<file path="src/rtl/alu_arbiter_if.sv">
`default_nettype none
// ==========================================================================
// alu_arbiter_if : request/response/ALU bundle shared by the ALU arbiter
// Revision       : 1.0
// ==========================================================================
interface alu_arbiter_if #(
  parameter int WIDTH = 32
) ();

  logic             req0_valid;
  logic             req0_ready;
  logic [3:0]       req0_op;
  logic [WIDTH-1:0] req0_a;
  logic [WIDTH-1:0] req0_b;

  logic             req1_valid;
  logic             req1_ready;
  logic [3:0]       req1_op;
  logic [WIDTH-1:0] req1_a;
  logic [WIDTH-1:0] req1_b;

  logic             rsp0_valid;
  logic             rsp0_ready;
  logic             rsp1_valid;
  logic             rsp1_ready;
  logic [WIDTH-1:0] rsp_result;
  logic             rsp_zero;
  logic             rsp_err;

  logic [WIDTH-1:0] alu_srca;
  logic [WIDTH-1:0] alu_srcb;
  logic             alu_ainv;
  logic             alu_binv;
  logic [1:0]       alu_sel;
  logic [WIDTH-1:0] alu_result;
  logic             alu_zero;

  modport slave (
    input  req0_valid, req0_op, req0_a, req0_b,
    input  req1_valid, req1_op, req1_a, req1_b,
    output req0_ready, req1_ready,
    output rsp0_valid, rsp1_valid, rsp_result, rsp_zero, rsp_err,
    input  rsp0_ready, rsp1_ready,
    output alu_srca, alu_srcb, alu_ainv, alu_binv, alu_sel,
    input  alu_result, alu_zero
  );

  modport master (
    output req0_valid, req0_op, req0_a, req0_b,
    output req1_valid, req1_op, req1_a, req1_b,
    input  req0_ready, req1_ready,
    input  rsp0_valid, rsp1_valid, rsp_result, rsp_zero, rsp_err,
    output rsp0_ready, rsp1_ready,
    input  alu_srca, alu_srcb, alu_ainv, alu_binv, alu_sel,
    output alu_result, alu_zero
  );

endinterface
`default_nettype wire

</file>
<file path="src/rtl/alu_arbiter.sv">
`default_nettype none
// ==========================================================================
// alu_arbiter : two-port round-robin sequencer for a shared RISC-V ALU
// Revision    : 1.0
// ==========================================================================
module alu_arbiter #(
  parameter int WIDTH = 32
) (
  input  logic         clk,
  input  logic         rst_n,
  alu_arbiter_if.slave io_bus
);

  localparam logic [1:0] c_st_idle = 2'd0;
  localparam logic [1:0] c_st_exec = 2'd1;
  localparam logic [1:0] c_st_resp = 2'd2;

  logic [1:0]       r_state;
  logic [1:0]       w_state_nxt;
  logic             r_gnt;
  logic             r_last_grant;
  logic [3:0]       r_op;
  logic [WIDTH-1:0] r_a;
  logic [WIDTH-1:0] r_b;
  logic [WIDTH-1:0] r_result;
  logic             r_zero;
  logic             r_err;

  logic             w_any_req;
  logic             w_pick1;
  logic             w_op_legal;
  logic             w_rsp_ready;

  function automatic logic f_op_legal(input logic [3:0] op);
    case (op)
      4'd0, 4'd1, 4'd2, 4'd6, 4'd7, 4'd12: f_op_legal = 1'b1;
      default:                             f_op_legal = 1'b0;
    endcase
  endfunction

  assign w_any_req   = io_bus.req0_valid | io_bus.req1_valid;
  // Port 1 wins when it is alone, or on a tie when port 0 was served last.
  assign w_pick1     = io_bus.req1_valid & (~io_bus.req0_valid | ~r_last_grant);
  assign w_op_legal  = f_op_legal(r_op);
  assign w_rsp_ready = r_gnt ? io_bus.rsp1_ready : io_bus.rsp0_ready;

  always_ff @(posedge clk or negedge rst_n) begin
    if (!rst_n) begin
      r_state <= c_st_idle;
    end else begin
      r_state <= w_state_nxt;
    end
  end

  always_comb begin
    w_state_nxt = r_state;
    case (r_state)
      c_st_idle: if (w_any_req) w_state_nxt = c_st_exec;
      c_st_exec: w_state_nxt = c_st_resp;
      c_st_resp: if (w_rsp_ready) w_state_nxt = c_st_idle;
      default:   w_state_nxt = c_st_idle;
    endcase
  end

  always_comb begin
    io_bus.req0_ready = 1'b0;
    io_bus.req1_ready = 1'b0;
    io_bus.rsp0_valid = 1'b0;
    io_bus.rsp1_valid = 1'b0;
    // Gating with rst_n keeps ready low while reset is held, even with valid up.
    if (rst_n && (r_state == c_st_idle)) begin
      io_bus.req0_ready = io_bus.req0_valid & ~w_pick1;
      io_bus.req1_ready = w_pick1;
    end
    if (r_state == c_st_resp) begin
      io_bus.rsp0_valid = ~r_gnt;
      io_bus.rsp1_valid = r_gnt;
    end
  end

  always_ff @(posedge clk or negedge rst_n) begin
    if (!rst_n) begin
      r_gnt        <= 1'b0;
      r_last_grant <= 1'b1;
      r_op         <= 4'd0;
      r_a          <= '0;
      r_b          <= '0;
      r_result     <= '0;
      r_zero       <= 1'b0;
      r_err        <= 1'b0;
    end else begin
      case (r_state)
        c_st_idle: begin
          if (w_any_req) begin
            r_gnt <= w_pick1;
            r_op  <= w_pick1 ? io_bus.req1_op : io_bus.req0_op;
            r_a   <= w_pick1 ? io_bus.req1_a  : io_bus.req0_a;
            r_b   <= w_pick1 ? io_bus.req1_b  : io_bus.req0_b;
          end
        end
        c_st_exec: begin
          r_result <= w_op_legal ? io_bus.alu_result : '0;
          r_zero   <= w_op_legal ? io_bus.alu_zero : 1'b1;
          r_err    <= ~w_op_legal;
        end
        c_st_resp: begin
          if (w_rsp_ready) r_last_grant <= r_gnt;
        end
        default: begin
        end
      endcase
    end
  end

  assign io_bus.alu_srca   = r_a;
  assign io_bus.alu_srcb   = r_b;
  assign io_bus.alu_ainv   = r_op[3];
  assign io_bus.alu_binv   = r_op[2];
  assign io_bus.alu_sel    = r_op[1:0];
  assign io_bus.rsp_result = r_result;
  assign io_bus.rsp_zero   = r_zero;
  assign io_bus.rsp_err    = r_err;

  a_rsp_onehot: assert property (@(posedge clk) disable iff (!rst_n)
    !(io_bus.rsp0_valid && io_bus.rsp1_valid));

  a_req_onehot: assert property (@(posedge clk) disable iff (!rst_n)
    !(io_bus.req0_ready && io_bus.req1_ready));

  a_rsp0_hold: assert property (@(posedge clk) disable iff (!rst_n)
    (io_bus.rsp0_valid && !io_bus.rsp0_ready) |=>
      (io_bus.rsp0_valid && $stable(r_result) && $stable(r_zero) && $stable(r_err)));

  a_rsp1_hold: assert property (@(posedge clk) disable iff (!rst_n)
    (io_bus.rsp1_valid && !io_bus.rsp1_ready) |=>
      (io_bus.rsp1_valid && $stable(r_result) && $stable(r_zero) && $stable(r_err)));

endmodule
`default_nettype wire

</file>
<file path="src/flat_wrapper.sv">
// flat-port wrapper written by rule: the top's interface ports become plain ports
module alu_arbiter_flat 
#(
  parameter int WIDTH = 32
)
  (clk, rst_n, io_bus_req0_valid, io_bus_req0_op, io_bus_req0_a, io_bus_req0_b, io_bus_req1_valid, io_bus_req1_op, io_bus_req1_a, io_bus_req1_b, io_bus_req0_ready, io_bus_req1_ready, io_bus_rsp0_valid, io_bus_rsp1_valid, io_bus_rsp_result, io_bus_rsp_zero, io_bus_rsp_err, io_bus_rsp0_ready, io_bus_rsp1_ready, io_bus_alu_srca, io_bus_alu_srcb, io_bus_alu_ainv, io_bus_alu_binv, io_bus_alu_sel, io_bus_alu_result, io_bus_alu_zero);
  alu_arbiter_if #(.WIDTH(WIDTH)) io_bus_i ();
  input  logic clk;
  input  logic rst_n;
  input wire logic [$bits(io_bus_i.req0_valid)-1:0] io_bus_req0_valid;
  input wire logic [$bits(io_bus_i.req0_op)-1:0] io_bus_req0_op;
  input wire logic [$bits(io_bus_i.req0_a)-1:0] io_bus_req0_a;
  input wire logic [$bits(io_bus_i.req0_b)-1:0] io_bus_req0_b;
  input wire logic [$bits(io_bus_i.req1_valid)-1:0] io_bus_req1_valid;
  input wire logic [$bits(io_bus_i.req1_op)-1:0] io_bus_req1_op;
  input wire logic [$bits(io_bus_i.req1_a)-1:0] io_bus_req1_a;
  input wire logic [$bits(io_bus_i.req1_b)-1:0] io_bus_req1_b;
  output wire logic [$bits(io_bus_i.req0_ready)-1:0] io_bus_req0_ready;
  output wire logic [$bits(io_bus_i.req1_ready)-1:0] io_bus_req1_ready;
  output wire logic [$bits(io_bus_i.rsp0_valid)-1:0] io_bus_rsp0_valid;
  output wire logic [$bits(io_bus_i.rsp1_valid)-1:0] io_bus_rsp1_valid;
  output wire logic [$bits(io_bus_i.rsp_result)-1:0] io_bus_rsp_result;
  output wire logic [$bits(io_bus_i.rsp_zero)-1:0] io_bus_rsp_zero;
  output wire logic [$bits(io_bus_i.rsp_err)-1:0] io_bus_rsp_err;
  input wire logic [$bits(io_bus_i.rsp0_ready)-1:0] io_bus_rsp0_ready;
  input wire logic [$bits(io_bus_i.rsp1_ready)-1:0] io_bus_rsp1_ready;
  output wire logic [$bits(io_bus_i.alu_srca)-1:0] io_bus_alu_srca;
  output wire logic [$bits(io_bus_i.alu_srcb)-1:0] io_bus_alu_srcb;
  output wire logic [$bits(io_bus_i.alu_ainv)-1:0] io_bus_alu_ainv;
  output wire logic [$bits(io_bus_i.alu_binv)-1:0] io_bus_alu_binv;
  output wire logic [$bits(io_bus_i.alu_sel)-1:0] io_bus_alu_sel;
  input wire logic [$bits(io_bus_i.alu_result)-1:0] io_bus_alu_result;
  input wire logic [$bits(io_bus_i.alu_zero)-1:0] io_bus_alu_zero;
  assign io_bus_i.req0_valid = io_bus_req0_valid;
  assign io_bus_i.req0_op = io_bus_req0_op;
  assign io_bus_i.req0_a = io_bus_req0_a;
  assign io_bus_i.req0_b = io_bus_req0_b;
  assign io_bus_i.req1_valid = io_bus_req1_valid;
  assign io_bus_i.req1_op = io_bus_req1_op;
  assign io_bus_i.req1_a = io_bus_req1_a;
  assign io_bus_i.req1_b = io_bus_req1_b;
  assign io_bus_req0_ready = io_bus_i.req0_ready;
  assign io_bus_req1_ready = io_bus_i.req1_ready;
  assign io_bus_rsp0_valid = io_bus_i.rsp0_valid;
  assign io_bus_rsp1_valid = io_bus_i.rsp1_valid;
  assign io_bus_rsp_result = io_bus_i.rsp_result;
  assign io_bus_rsp_zero = io_bus_i.rsp_zero;
  assign io_bus_rsp_err = io_bus_i.rsp_err;
  assign io_bus_i.rsp0_ready = io_bus_rsp0_ready;
  assign io_bus_i.rsp1_ready = io_bus_rsp1_ready;
  assign io_bus_alu_srca = io_bus_i.alu_srca;
  assign io_bus_alu_srcb = io_bus_i.alu_srcb;
  assign io_bus_alu_ainv = io_bus_i.alu_ainv;
  assign io_bus_alu_binv = io_bus_i.alu_binv;
  assign io_bus_alu_sel = io_bus_i.alu_sel;
  assign io_bus_i.alu_result = io_bus_alu_result;
  assign io_bus_i.alu_zero = io_bus_alu_zero;
  alu_arbiter #(.WIDTH(WIDTH)) u_core (.clk(clk), .rst_n(rst_n), .io_bus(io_bus_i));
endmodule
</file>
<file path="config.mk">
export PLATFORM = ihp-sg13g2
export DESIGN_NAME = alu_arbiter_flat
export DESIGN_NICKNAME = d
export VERILOG_FILES = /design/src/rtl/alu_arbiter_if.sv /design/src/rtl/alu_arbiter.sv /design/src/flat_wrapper.sv
export SDC_FILE = /design/constraint.sdc
export NUM_CORES = 1
export LEC_CHECK = 0
export CAP_MARGIN = 20
export CORE_ASPECT_RATIO = 1.1
export CORE_MARGIN = 20
export CORE_UTILIZATION = 25
export CTS_BUF_LIST = sg13g2_buf_2 sg13g2_buf_4 sg13g2_buf_8
export CTS_CLUSTER_SIZE = 7
export DETAILED_ROUTE_END_ITERATION = 10
export DONT_BUFFER_PORTS = 1
export PLACE_DENSITY = 0.38
export SYNTH_ARGS = -nofsm -noshare
export SYNTH_HDL_FRONTEND = slang
export SYNTH_SLANG_ARGS = --single-unit
</file>
<file path="constraint.sdc">
create_clock -name clk -period 1 [get_ports clk]
set_clock_uncertainty 0.05 [all_clocks]
set_input_delay 0.2 -clock clk [delete_from_list [all_inputs] [get_ports clk]]
set_output_delay 0.2 -clock clk [all_outputs]
set_load 0.01 [all_outputs]
</file>
==> impl_metrics.yaml, run 1 <==
floorplan:
  die-area_sq_mm: 0.0621
  nWellTaps: 0
  initial_core_util_pct: 25.5
  num_rows: 57
  die_h_um: 259
  top_level_ports: 281
  die_w_um: 239
  core_area_sq_mm: 0.0429
min_path:
  min_path_type: "input port to asynchronous set/reset pin"
power_and_ir_drop:
  power_density_mw_per_mm2: 1390
  p_total_mw: 19.1
  ir_worst_vdd_mv: 25.2
  p_leak_nw: 1930
detailed_routing:
  first_iter_violations: 337
  drt-vias-per-instance: 6.83
  num_vias: 5559
  drtPass1Iterations: 5
  drc: 0
  routed.top_layer: "Metal5"
  totalWireLength_mm: 33.2
  routed-wl-metal3_mm: 16.2
  drtAntennaViolNets: 0
  detail_route.wl_per_cell_um: 40.7
  wl_metal4_um: 723
  routedLengthmetal2_mm: 16.2
synth:
  ys_top_cells_by_area: "dfrbpq_1 (48%), a22oi_1 (10%), a221oi_1 (9.0%), o21ai_1 (6.0%), and2_1 (5.8%)"
  ys_types: 26
  synth_top_area_cell: "dfrbpq_1"
  synthesis.nets: 834
  yosysTopAreaCellShare_pct: 47.5
  synth-seq-cells: 106
  syn_area_sq_mm: 0.0109
  yosys_warnings: 1
  ys_seq_area_share_pct: 47.5
  syn_avg_cell_area_sq_um: 16.6
  synthCells: 659
placement:
  preCtsSetupSlack_ps: -111
  hpwl_mm: 25.3
  portBuffers: 0
  gp_congestion: 0.602
cells_and_area:
  drive_above_1_share_pct: 16.6
  finalNetCount: 985
  area_growth_pct: 25.8
  final_common_cell: "dfrbpq_1"
  num_antenna_cells: 0
  layout_common_cells: "dfrbpq_1 (103), a22oi_1 (101), inv_1 (77)"
clock_tree:
  cts_made_buffers: 17
  cts_num_sinks: 106
  cts_max_level: 4
  clk_pin_slew_ps: 40
  clk_latency_ps: 240
  cts-root-buf: "buf_8"
  clockBufferDepth: 2
  cts_tree: "built"
sta:
  drv_fanout: 1
  maxSlewHeadroom_pct: 92.9
  rsz0062_at_grt: "yes"
  setup_tns_ps: -1880
  timing.hold.ws_ps: 21.7
  setup_viol: 69
  finalMaxSlewViolations: 0
  period_needed_ps: 1090
  clock.fmax_mhz: 917
  worst_slew_pin_slew_ps: 178
  finalHoldViolCount: 0
  setup_slack_ps: -90.9
  final.period_utilization_pct: 109
critical_path:
  crit_required_ps: 750
  cp.arrival_ps: 840
  cp-end-kind: "primary output"
  critPathLaunchType: "flip-flop"
  worstSetupPathType: "flip-flop to primary output"
  crit_fanout: 4
outcome:
  status: "finished with violations"
  violations: "max-fanout violations, negative setup slack"
grt:
  grt_max_degree: 109
  track_usage_pct: 6.83
  first_global_vias: 5700
  antenna_found_initial: 0
  grt_overflow: 0
  grt_pass1_wl_mm: 47.2
flow_run:
  drv_cap: 0
==> stage by stage <==
| step | instances | util [%] | area (sq um) |
|---|---|---|---|
| 6_report | 814 | 32.0 | 13800 |
| 5_1_grt | 814 | 32.0 | 13800 |
| 4_1_cts | 781 | 29.6 | 12700 |
| 3_5_place_dp | 712 | 26.5 | 11400 |
| 3_3_place_gp | 711 | 26.5 | 11400 |
| 2_1_floorplan | 659 | - | 10900 |
==> path summary, 6_finish.rpt <==
| check | startpoint | end | slack, ps | depth (start not counted) |
|---|---|---|---|---|
| setup / recovery | u_core.r_last_grant | io_bus_req0_ready | -90 | 4 |
| hold / removal | rst_n | u_core.io_bus.alu_srca[20] | 20 | 0 |
| setup reg to reg | u_core.r_state[0] | u_core.io_bus.rsp_result[15] | -70 | 9 |
| hold reg to reg | u_core.io_bus.rsp_result[26] | u_core.io_bus.rsp_result[26] | 270 | 2 |
| max in group asynchronous | rst_n | u_core.io_bus.alu_srca[22] | 500 | 1 |
| min in group clk | io_bus_req0_op[0] | u_core.r_op[0] | 20 | 2 |
==> kinds of logic (layout without fill, tap and decap cells) <==
group                  after synthesis  count (layout)  share of synthesized area [%]
AO/OA/AOI/OAI                      248             248                           25.7
AND/OR/NAND/NOR                    152             152                           11.7
buffers and inverters              152             307                           14.9
flip-flops                         106             106                           47.5
multiplexers                         1               1                          0.166
==> flip-flops by register name, summed over array words and instances (netlist names) <==
register	count
u_core.io_bus.rsp_result	32
u_core.r_op	4
u_core.io_bus.alu_srcb	32
u_core.io_bus.alu_srca	32
u_core.io_bus.rsp_err	1
u_core.r_last_grant	1
u_core.r_state	2
u_core.r_gnt	1
u_core.io_bus.rsp_zero	1
==> cells in the mapped netlist (all sizes together) <==
master and count:
dfrbpq 106, a22oi 101, buf 79, inv 73, o21ai 72, and2 70, a221oi 68, nand2 65
a21oi 5, nor2b 5, nor2 4, nand2b 3, a21o 2, nand3 2, or2 2, and4 1
mux2 1
==> report_power, final <==
part           switching, mW  internal [mW]
Clock                   1.16           1.26
Combinational           3.00           3.83
Sequential              1.43           8.42
Total                   5.59           13.5
==> layer usage <==
layer	GRT usage (%)	up-vias
Metal2	15.6	2691
Metal1	-	2754
Metal5	0	-
Metal3	12.0	112
Metal4	0.0622	2
==> timing repair <==
action / CTS / global route
endpoints found under the setup margin: 56 / 105
pin swaps: 12 / 49
cloned: 0 / 0
setup buffers: 13 / 10
endpoints found under the hold margin: 33 / 23
resized for setup: 35 / 62
hold buffers: 33 / 23
==> final cells by class <==
class | instances | area (sq um)
multi-input combinational | 401 | 4130
inverter | 73 | 401
fill | 2820 | 29200
sequential | 106 | 5200
clock inverter | 6 | 32.7
timing repair buffer | 211 | 3590
clock buffer | 17 | 401
==> critical path, cell delays in order (launching register included) <==
cell	delay, ps
dfrbpq_2	190
nand2b_2	150
buf_8	100
a21oi_2	70
buf_8	90
Note: power is estimated with default switching activity, not from simulation.
==> run 2, diff against run 1 <==
--- a/config.mk
+++ b/config.mk
@@ -7,7 +7,7 @@
 export LEC_CHECK = 0
 export CAP_MARGIN = 20
 export CORE_ASPECT_RATIO = 1.1
-export CORE_MARGIN = 20
+export CORE_MARGIN = 35
 export CORE_UTILIZATION = 25
 export CTS_BUF_LIST = sg13g2_buf_2 sg13g2_buf_4 sg13g2_buf_8
 export CTS_CLUSTER_SIZE = 7
==> run 2 against run 1 <==
  * Critical path depth unchanged
  * The run still ends with max-fanout violations, negative setup slack unresolved
  * Critical endpoint unchanged
  * Register-to-register slack about the same
  * Largest cell class unchanged
  * Highest routed layer is now Metal4
  * Sequential power increased by 1%
  * Clock power about the same
  * Cell area decreased by 1.6%
==> impl_metrics.yaml, run 2 (synthesis results as in run 1) <==
floorplan:
  die-area_sq_mm: 0.0780
  num_rows: 57
  initial_core_util_pct: 25.5
  top_level_ports: 281
  nWellTaps: 0
  core_area_sq_mm: 0.0429
  die_h_um: 289
  die_w_um: 269
placement:
  portBuffers: 0
  gp_congestion: 0.604
  preCtsSetupSlack_ps: -93.5
  hpwl_mm: 30.1
  place_area_sq_mm: 0.0114
critical_path:
  worstSetupPathType: "flip-flop to primary output"
  crit_fanout: 4
  critPathLaunchType: "flip-flop"
  crit_required_ps: 750
  cp-end-kind: "primary output"
  cp.arrival_ps: 830
clock_tree:
  clk_latency_ps: 240
  cts_made_buffers: 17
  cts-root-buf: "buf_8"
  clk_pin_slew_ps: 40
  cts_max_level: 4
  clockBufferDepth: 2
  cts_num_sinks: 106
  cts_tree: "built"
cells_and_area:
  drive_above_1_share_pct: 16.7
  finalNetCount: 980
  final_common_cell: "dfrbpq_1"
  layout_common_cells: "dfrbpq_1 (102), a22oi_1 (101), inv_1 (77)"
  final_util_pct: 31.5
  num_antenna_cells: 0
  design_area_sq_mm: 0.0135
  area_growth_pct: 23.7
sta:
  finalHoldViolCount: 0
  setup_slack_ps: -84.9
  finalMaxSlewViolations: 0
  period_needed_ps: 1080
  final.period_utilization_pct: 108
  setup_viol: 47
  worst_slew_pin_slew_ps: 199
  rsz0062_at_grt: "yes"
  maxSlewHeadroom_pct: 92.1
  timing.hold.ws_ps: 17.2
  clock.fmax_mhz: 922
  drv_fanout: 1
detailed_routing:
  drtPass1Iterations: 4
  detail_route.wl_per_cell_um: 46.5
  num_vias: 5595
  totalWireLength_mm: 37.6
  drtAntennaViolNets: 0
  drt-vias-per-instance: 6.92
  first_iter_violations: 288
  drc: 0
power_and_ir_drop:
  power_density_mw_per_mm2: 1360
  p_leak_nw: 1940
  ir_worst_vdd_mv: 27.3
grt:
  first_global_vias: 5784
  track_usage_pct: 6.11
  grt_overflow: 0
  grt_pass1_wl_mm: 51.4
  grt_max_degree: 109
  antenna_found_initial: 0
flow_run:
  drv_cap: 0
outcome:
  status: "finished with violations"
  violations: "max-fanout violations, negative setup slack"
min_path:
  min_path_type: "input port to asynchronous set/reset pin"
-- run 2: changes by cell type in the layout (fill, tap and decap cells not counted), moves of 3 or more --
| cell | previous run | this run |
|---|---|---|
| buf_8 | 73 | 60 |
| buf_1 | 54 | 51 |
| buf_2 | 23 | 29 |
| buf_4 | 8 | 15 |
-- run 2: through the flow --
step	setup TNS [ps]	total power, mW	instances
floorplan	0	13.0	659
global placement	-1040	15.3	711
detailed placement	-1480	15.3	711
CTS	-2060	18.4	788
global route	-5750	19.5	809
finish	-1870	18.4	809
-- run 2: final cells by class --
cell class | instances | area [sq um]
Fill cell | 2826 | 29400
Sequential cell | 106 | 5200
Multi-Input combinational cell | 401 | 4140
Timing Repair Buffer | 206 | 3350
Clock buffer | 17 | 401
Inverter | 73 | 401
Clock inverter | 6 | 32.7
-- run 2: per-layer routing --
| layer | GRT usage (%) | wire length (um) | part of all wire, % | up-vias |
|---|---|---|---|---|
| Metal5 | 0 | 0 | 0 | - |
| Metal4 | 0.00538 | 656 | 1.7 | 0 |
| Metal3 | 10.8 | 18600 | 49 | 114 |
| Metal2 | 13.8 | 18400 | 49 | 2745 |
| Metal1 | - | - | - | 2736 |
-- run 2: worst paths after layout --
check / start / to / slack (ps) / depth (start not counted)
min in group clk: io_bus_alu_result[27] / u_core.io_bus.rsp_result[27] / 30 / 2
max reg2reg: u_core.r_last_grant / u_core.io_bus.alu_srca[19] / -80 / 7
max in group asynchronous: rst_n / u_core.io_bus.rsp_result[31] / 770 / 0
min: rst_n / u_core.io_bus.alu_srca[18] / 20 / 0
min reg2reg: u_core.r_op[0] / u_core.r_op[0] / 280 / 2
max: u_core.r_state[1] / io_bus_req0_ready / -80 / 4
-- run 2: critical path, cell delays in order, from the launching register on --
cell and delay, ps:
dfrbpq_2 200, nor2_2 120, nand3_1 110, a21oi_2 70, buf_2 110
-- run 2: what timing repair did --
item                                   in CTS  in global routing
hold buffers                               39                 16
setup endpoints to repair                  68                104
pin swaps                                  25                 32
gates resized for setup                    51                 25
endpoints found under the hold margin      39                 16
setup buffers                              15                  8
-- run 2: where the power goes --
group          total, mW  switching [mW]  internal, mW
logic               6.03            2.91          3.13
registers           9.97            1.54          8.42
clock network       2.41            1.15          1.26
total               18.4            5.60          12.8
==> run 3, diff against run 2 <==
--- a/config.mk
+++ b/config.mk
@@ -8,12 +8,12 @@
 export CAP_MARGIN = 20
 export CORE_ASPECT_RATIO = 1.1
 export CORE_MARGIN = 35
-export CORE_UTILIZATION = 25
+export CORE_UTILIZATION = 40
 export CTS_BUF_LIST = sg13g2_buf_2 sg13g2_buf_4 sg13g2_buf_8
 export CTS_CLUSTER_SIZE = 7
 export DETAILED_ROUTE_END_ITERATION = 10
 export DONT_BUFFER_PORTS = 1
-export PLACE_DENSITY = 0.38
+export PLACE_DENSITY = 0.55
 export SYNTH_ARGS = -nofsm -noshare
 export SYNTH_HDL_FRONTEND = slang
 export SYNTH_SLANG_ARGS = --single-unit
==> run 3 against run 2 <==
  * The flow still finishes with violations (max-fanout violations, negative setup slack)
  * Total power shrank 0.66%
  * Sequential power fell by 0.6%
  * Die area down 29%
  * Via count is 0.97% higher
  * Critical path depth increased by 2
  * Non-clock buffer count decreased by 27
  * Critical endpoint is now u_core.io_bus.alu_srca[2]
  * Core utilization increased by 16 points
  * Worst hold slack better by 5.6 ps
==> impl_metrics.yaml, run 3 (synthesis results as in run 1) <==
critical_path:
  worstSetupPathType: "flip-flop to flip-flop"
  cp.arrival_ps: 1110
  rrSetupSlack_ps: -60
  rr_endpoint: "u_core.io_bus.alu_srca[2]"
  slowest_stage: "a221oi_1"
  path_buf_inv: 3
  critPathTopFamily: "compound AO/OA/AOI/OAI gates"
  rr_startpoint: "u_core.r_last_grant"
  reg2reg_depth: 6
  path_cells: "nand2b_2, buf_2, buf_8, buf_2, a221oi_1, a22oi_1"
  cp-end-kind: "flip-flop"
  crit_top_cell: "buf_2"
  crit_required_ps: 1060
  critPathLaunchType: "flip-flop"
  crit_fanout: 8
  cp_slowest_stage_delay_ps: 210
detailed_routing:
  first_iter_violations: 471
  totalWireLength_mm: 34.1
  drtAntennaViolNets: 0
  drt-vias-per-instance: 7.22
  num_vias: 5649
  detail_route.wl_per_cell_um: 43.7
  drtPass1Iterations: 4
  drc: 0
sta:
  final.period_utilization_pct: 106
  setup_slack_ps: -57.0
  finalMaxSlewViolations: 0
  worst_slew_pin_slew_ps: 204
  setup_tns_ps: -498
  finalHoldViolCount: 0
  drv_fanout: 1
  rsz0062_at_grt: "yes"
  clock.fmax_mhz: 946
  period_needed_ps: 1060
  maxSlewHeadroom_pct: 91.8
  setup_viol: 18
cells_and_area:
  multiInputGateArea_sq_mm: 0.00413
  final_util_pct: 47.2
  num_antenna_cells: 0
  seqCellArea_sq_mm: 0.00520
  finalNetCount: 953
  drive_above_1_share_pct: 16.4
  final_common_cell: "dfrbpq_1"
  layout_common_cells: "dfrbpq_1 (103), a22oi_1 (101), inv_1 (76)"
  area_growth_pct: 15.6
  design_area_sq_mm: 0.0126
  fin_cells: 782
  nFillCells: 1560
clock_tree:
  clk_latency_ps: 240
  clockBufferDepth: 2
  cts-root-buf: "buf_8"
  cts_tree: "built"
  cts_made_buffers: 17
  clk_pin_slew_ps: 30
  cts_num_sinks: 106
  cts_max_level: 4
power_and_ir_drop:
  p_leak_nw: 977
  power_density_mw_per_mm2: 1450
  ir_worst_vdd_mv: 16.0
grt:
  grt_overflow: 0
  grt_max_degree: 109
  antenna_found_initial: 0
  track_usage_pct: 7.85
  grt_pass1_wl_mm: 46.6
  first_global_vias: 5445
flow_run:
  drv_cap: 0
floorplan:
  nWellTaps: 0
  top_level_ports: 281
  die_h_um: 243
  initial_core_util_pct: 40.8
  core_area_sq_mm: 0.0268
  num_rows: 45
  die_w_um: 228
  die-area_sq_mm: 0.0554
min_path:
  min_path_type: "input port to asynchronous set/reset pin"
placement:
  preCtsSetupSlack_ps: -221
  gp_congestion: 0.610
  hpwl_mm: 27.8
  placedCellCount: 721
  place_area_sq_mm: 0.0113
  portBuffers: 0
outcome:
  status: "finished with violations"
  violations: "max-fanout violations, negative setup slack"
==> run 3: cell count changes in the layout (fill, tap and decap cells not counted), moves of 5 or more <==
cell and change:
buf_16 -6, buf_1 +12, dlygate4sd3_1 -33, buf_8 -14, buf_2 +5, buf_4 +9
==> run 3: metrics by stage <==
stage / power [mW] / hold WS [ps]
final: 18.3 / 22.8
after global routing: 19.3 / -1.11
after CTS: 17.9 / 0.206
after detailed placement: 15.2 / 260
after global placement: 15.0 / 258
after floorplan: 13.0 / 241
==> run 3: repair_timing <==
action | in CTS | in global routing
hold buffers | 10 | 12
hold endpoints to repair | 10 | 12
gates resized for setup | 26 | 30
endpoints found under the setup margin | 77 | 109
setup buffers | 12 | 5
pin swaps | 8 | 31
==> run 3: worst reg2reg max path: cells and delay by family (launching register included) <==
kind | cells | stage delay [ps]
compound gates | 2 | 310
buf+inv | 3 | 270
flops | 1 | 190
simple gates | 1 | 110
==> run 3: area by class of cell <==
| cell class | instances | area share (%) |
|---|---|---|
| clock buffers | 17 | 3.17 |
| inverters | 73 | 3.19 |
| repair buffers | 179 | 19.6 |
| flip-flops and latches | 106 | 41.1 |
| multi-input cells | 401 | 32.7 |
| clock inverters | 6 | 0.258 |
==> run 3: power by group <==
part	total [mW]	switching (mW)	internal [mW]
registers	9.91	1.49	8.42
clock network	2.34	1.08	1.26
logic	6.04	2.89	3.15
==> run 3: per-layer routing <==
metal	routed length (um)	track usage [%]	vias to the layer above
Metal5	0	0	-
Metal3	15500	12.6	248
Metal1	-	-	2692
Metal2	16800	19.1	2709
Metal4	1860	0.360	0
==> run 3: how the worst max path moves through the flow <==
stage                   startpoint                         end  slack, ps  cells past startpoint
2_1_floorplan    io_bus_req0_valid           io_bus_req1_ready         80                      5
3_3_place_gp     u_core.r_state[0]   u_core.io_bus.alu_srca[6]        -10                      5
3_5_place_dp     io_bus_req0_valid  u_core.io_bus.alu_srcb[10]       -220                      6
4_1_cts        u_core.r_last_grant           io_bus_req1_ready        -80                      3
5_1_grt          u_core.r_state[1]           io_bus_req0_ready       -150                      4
6_report       u_core.r_last_grant   u_core.io_bus.alu_srca[2]        -60                      6
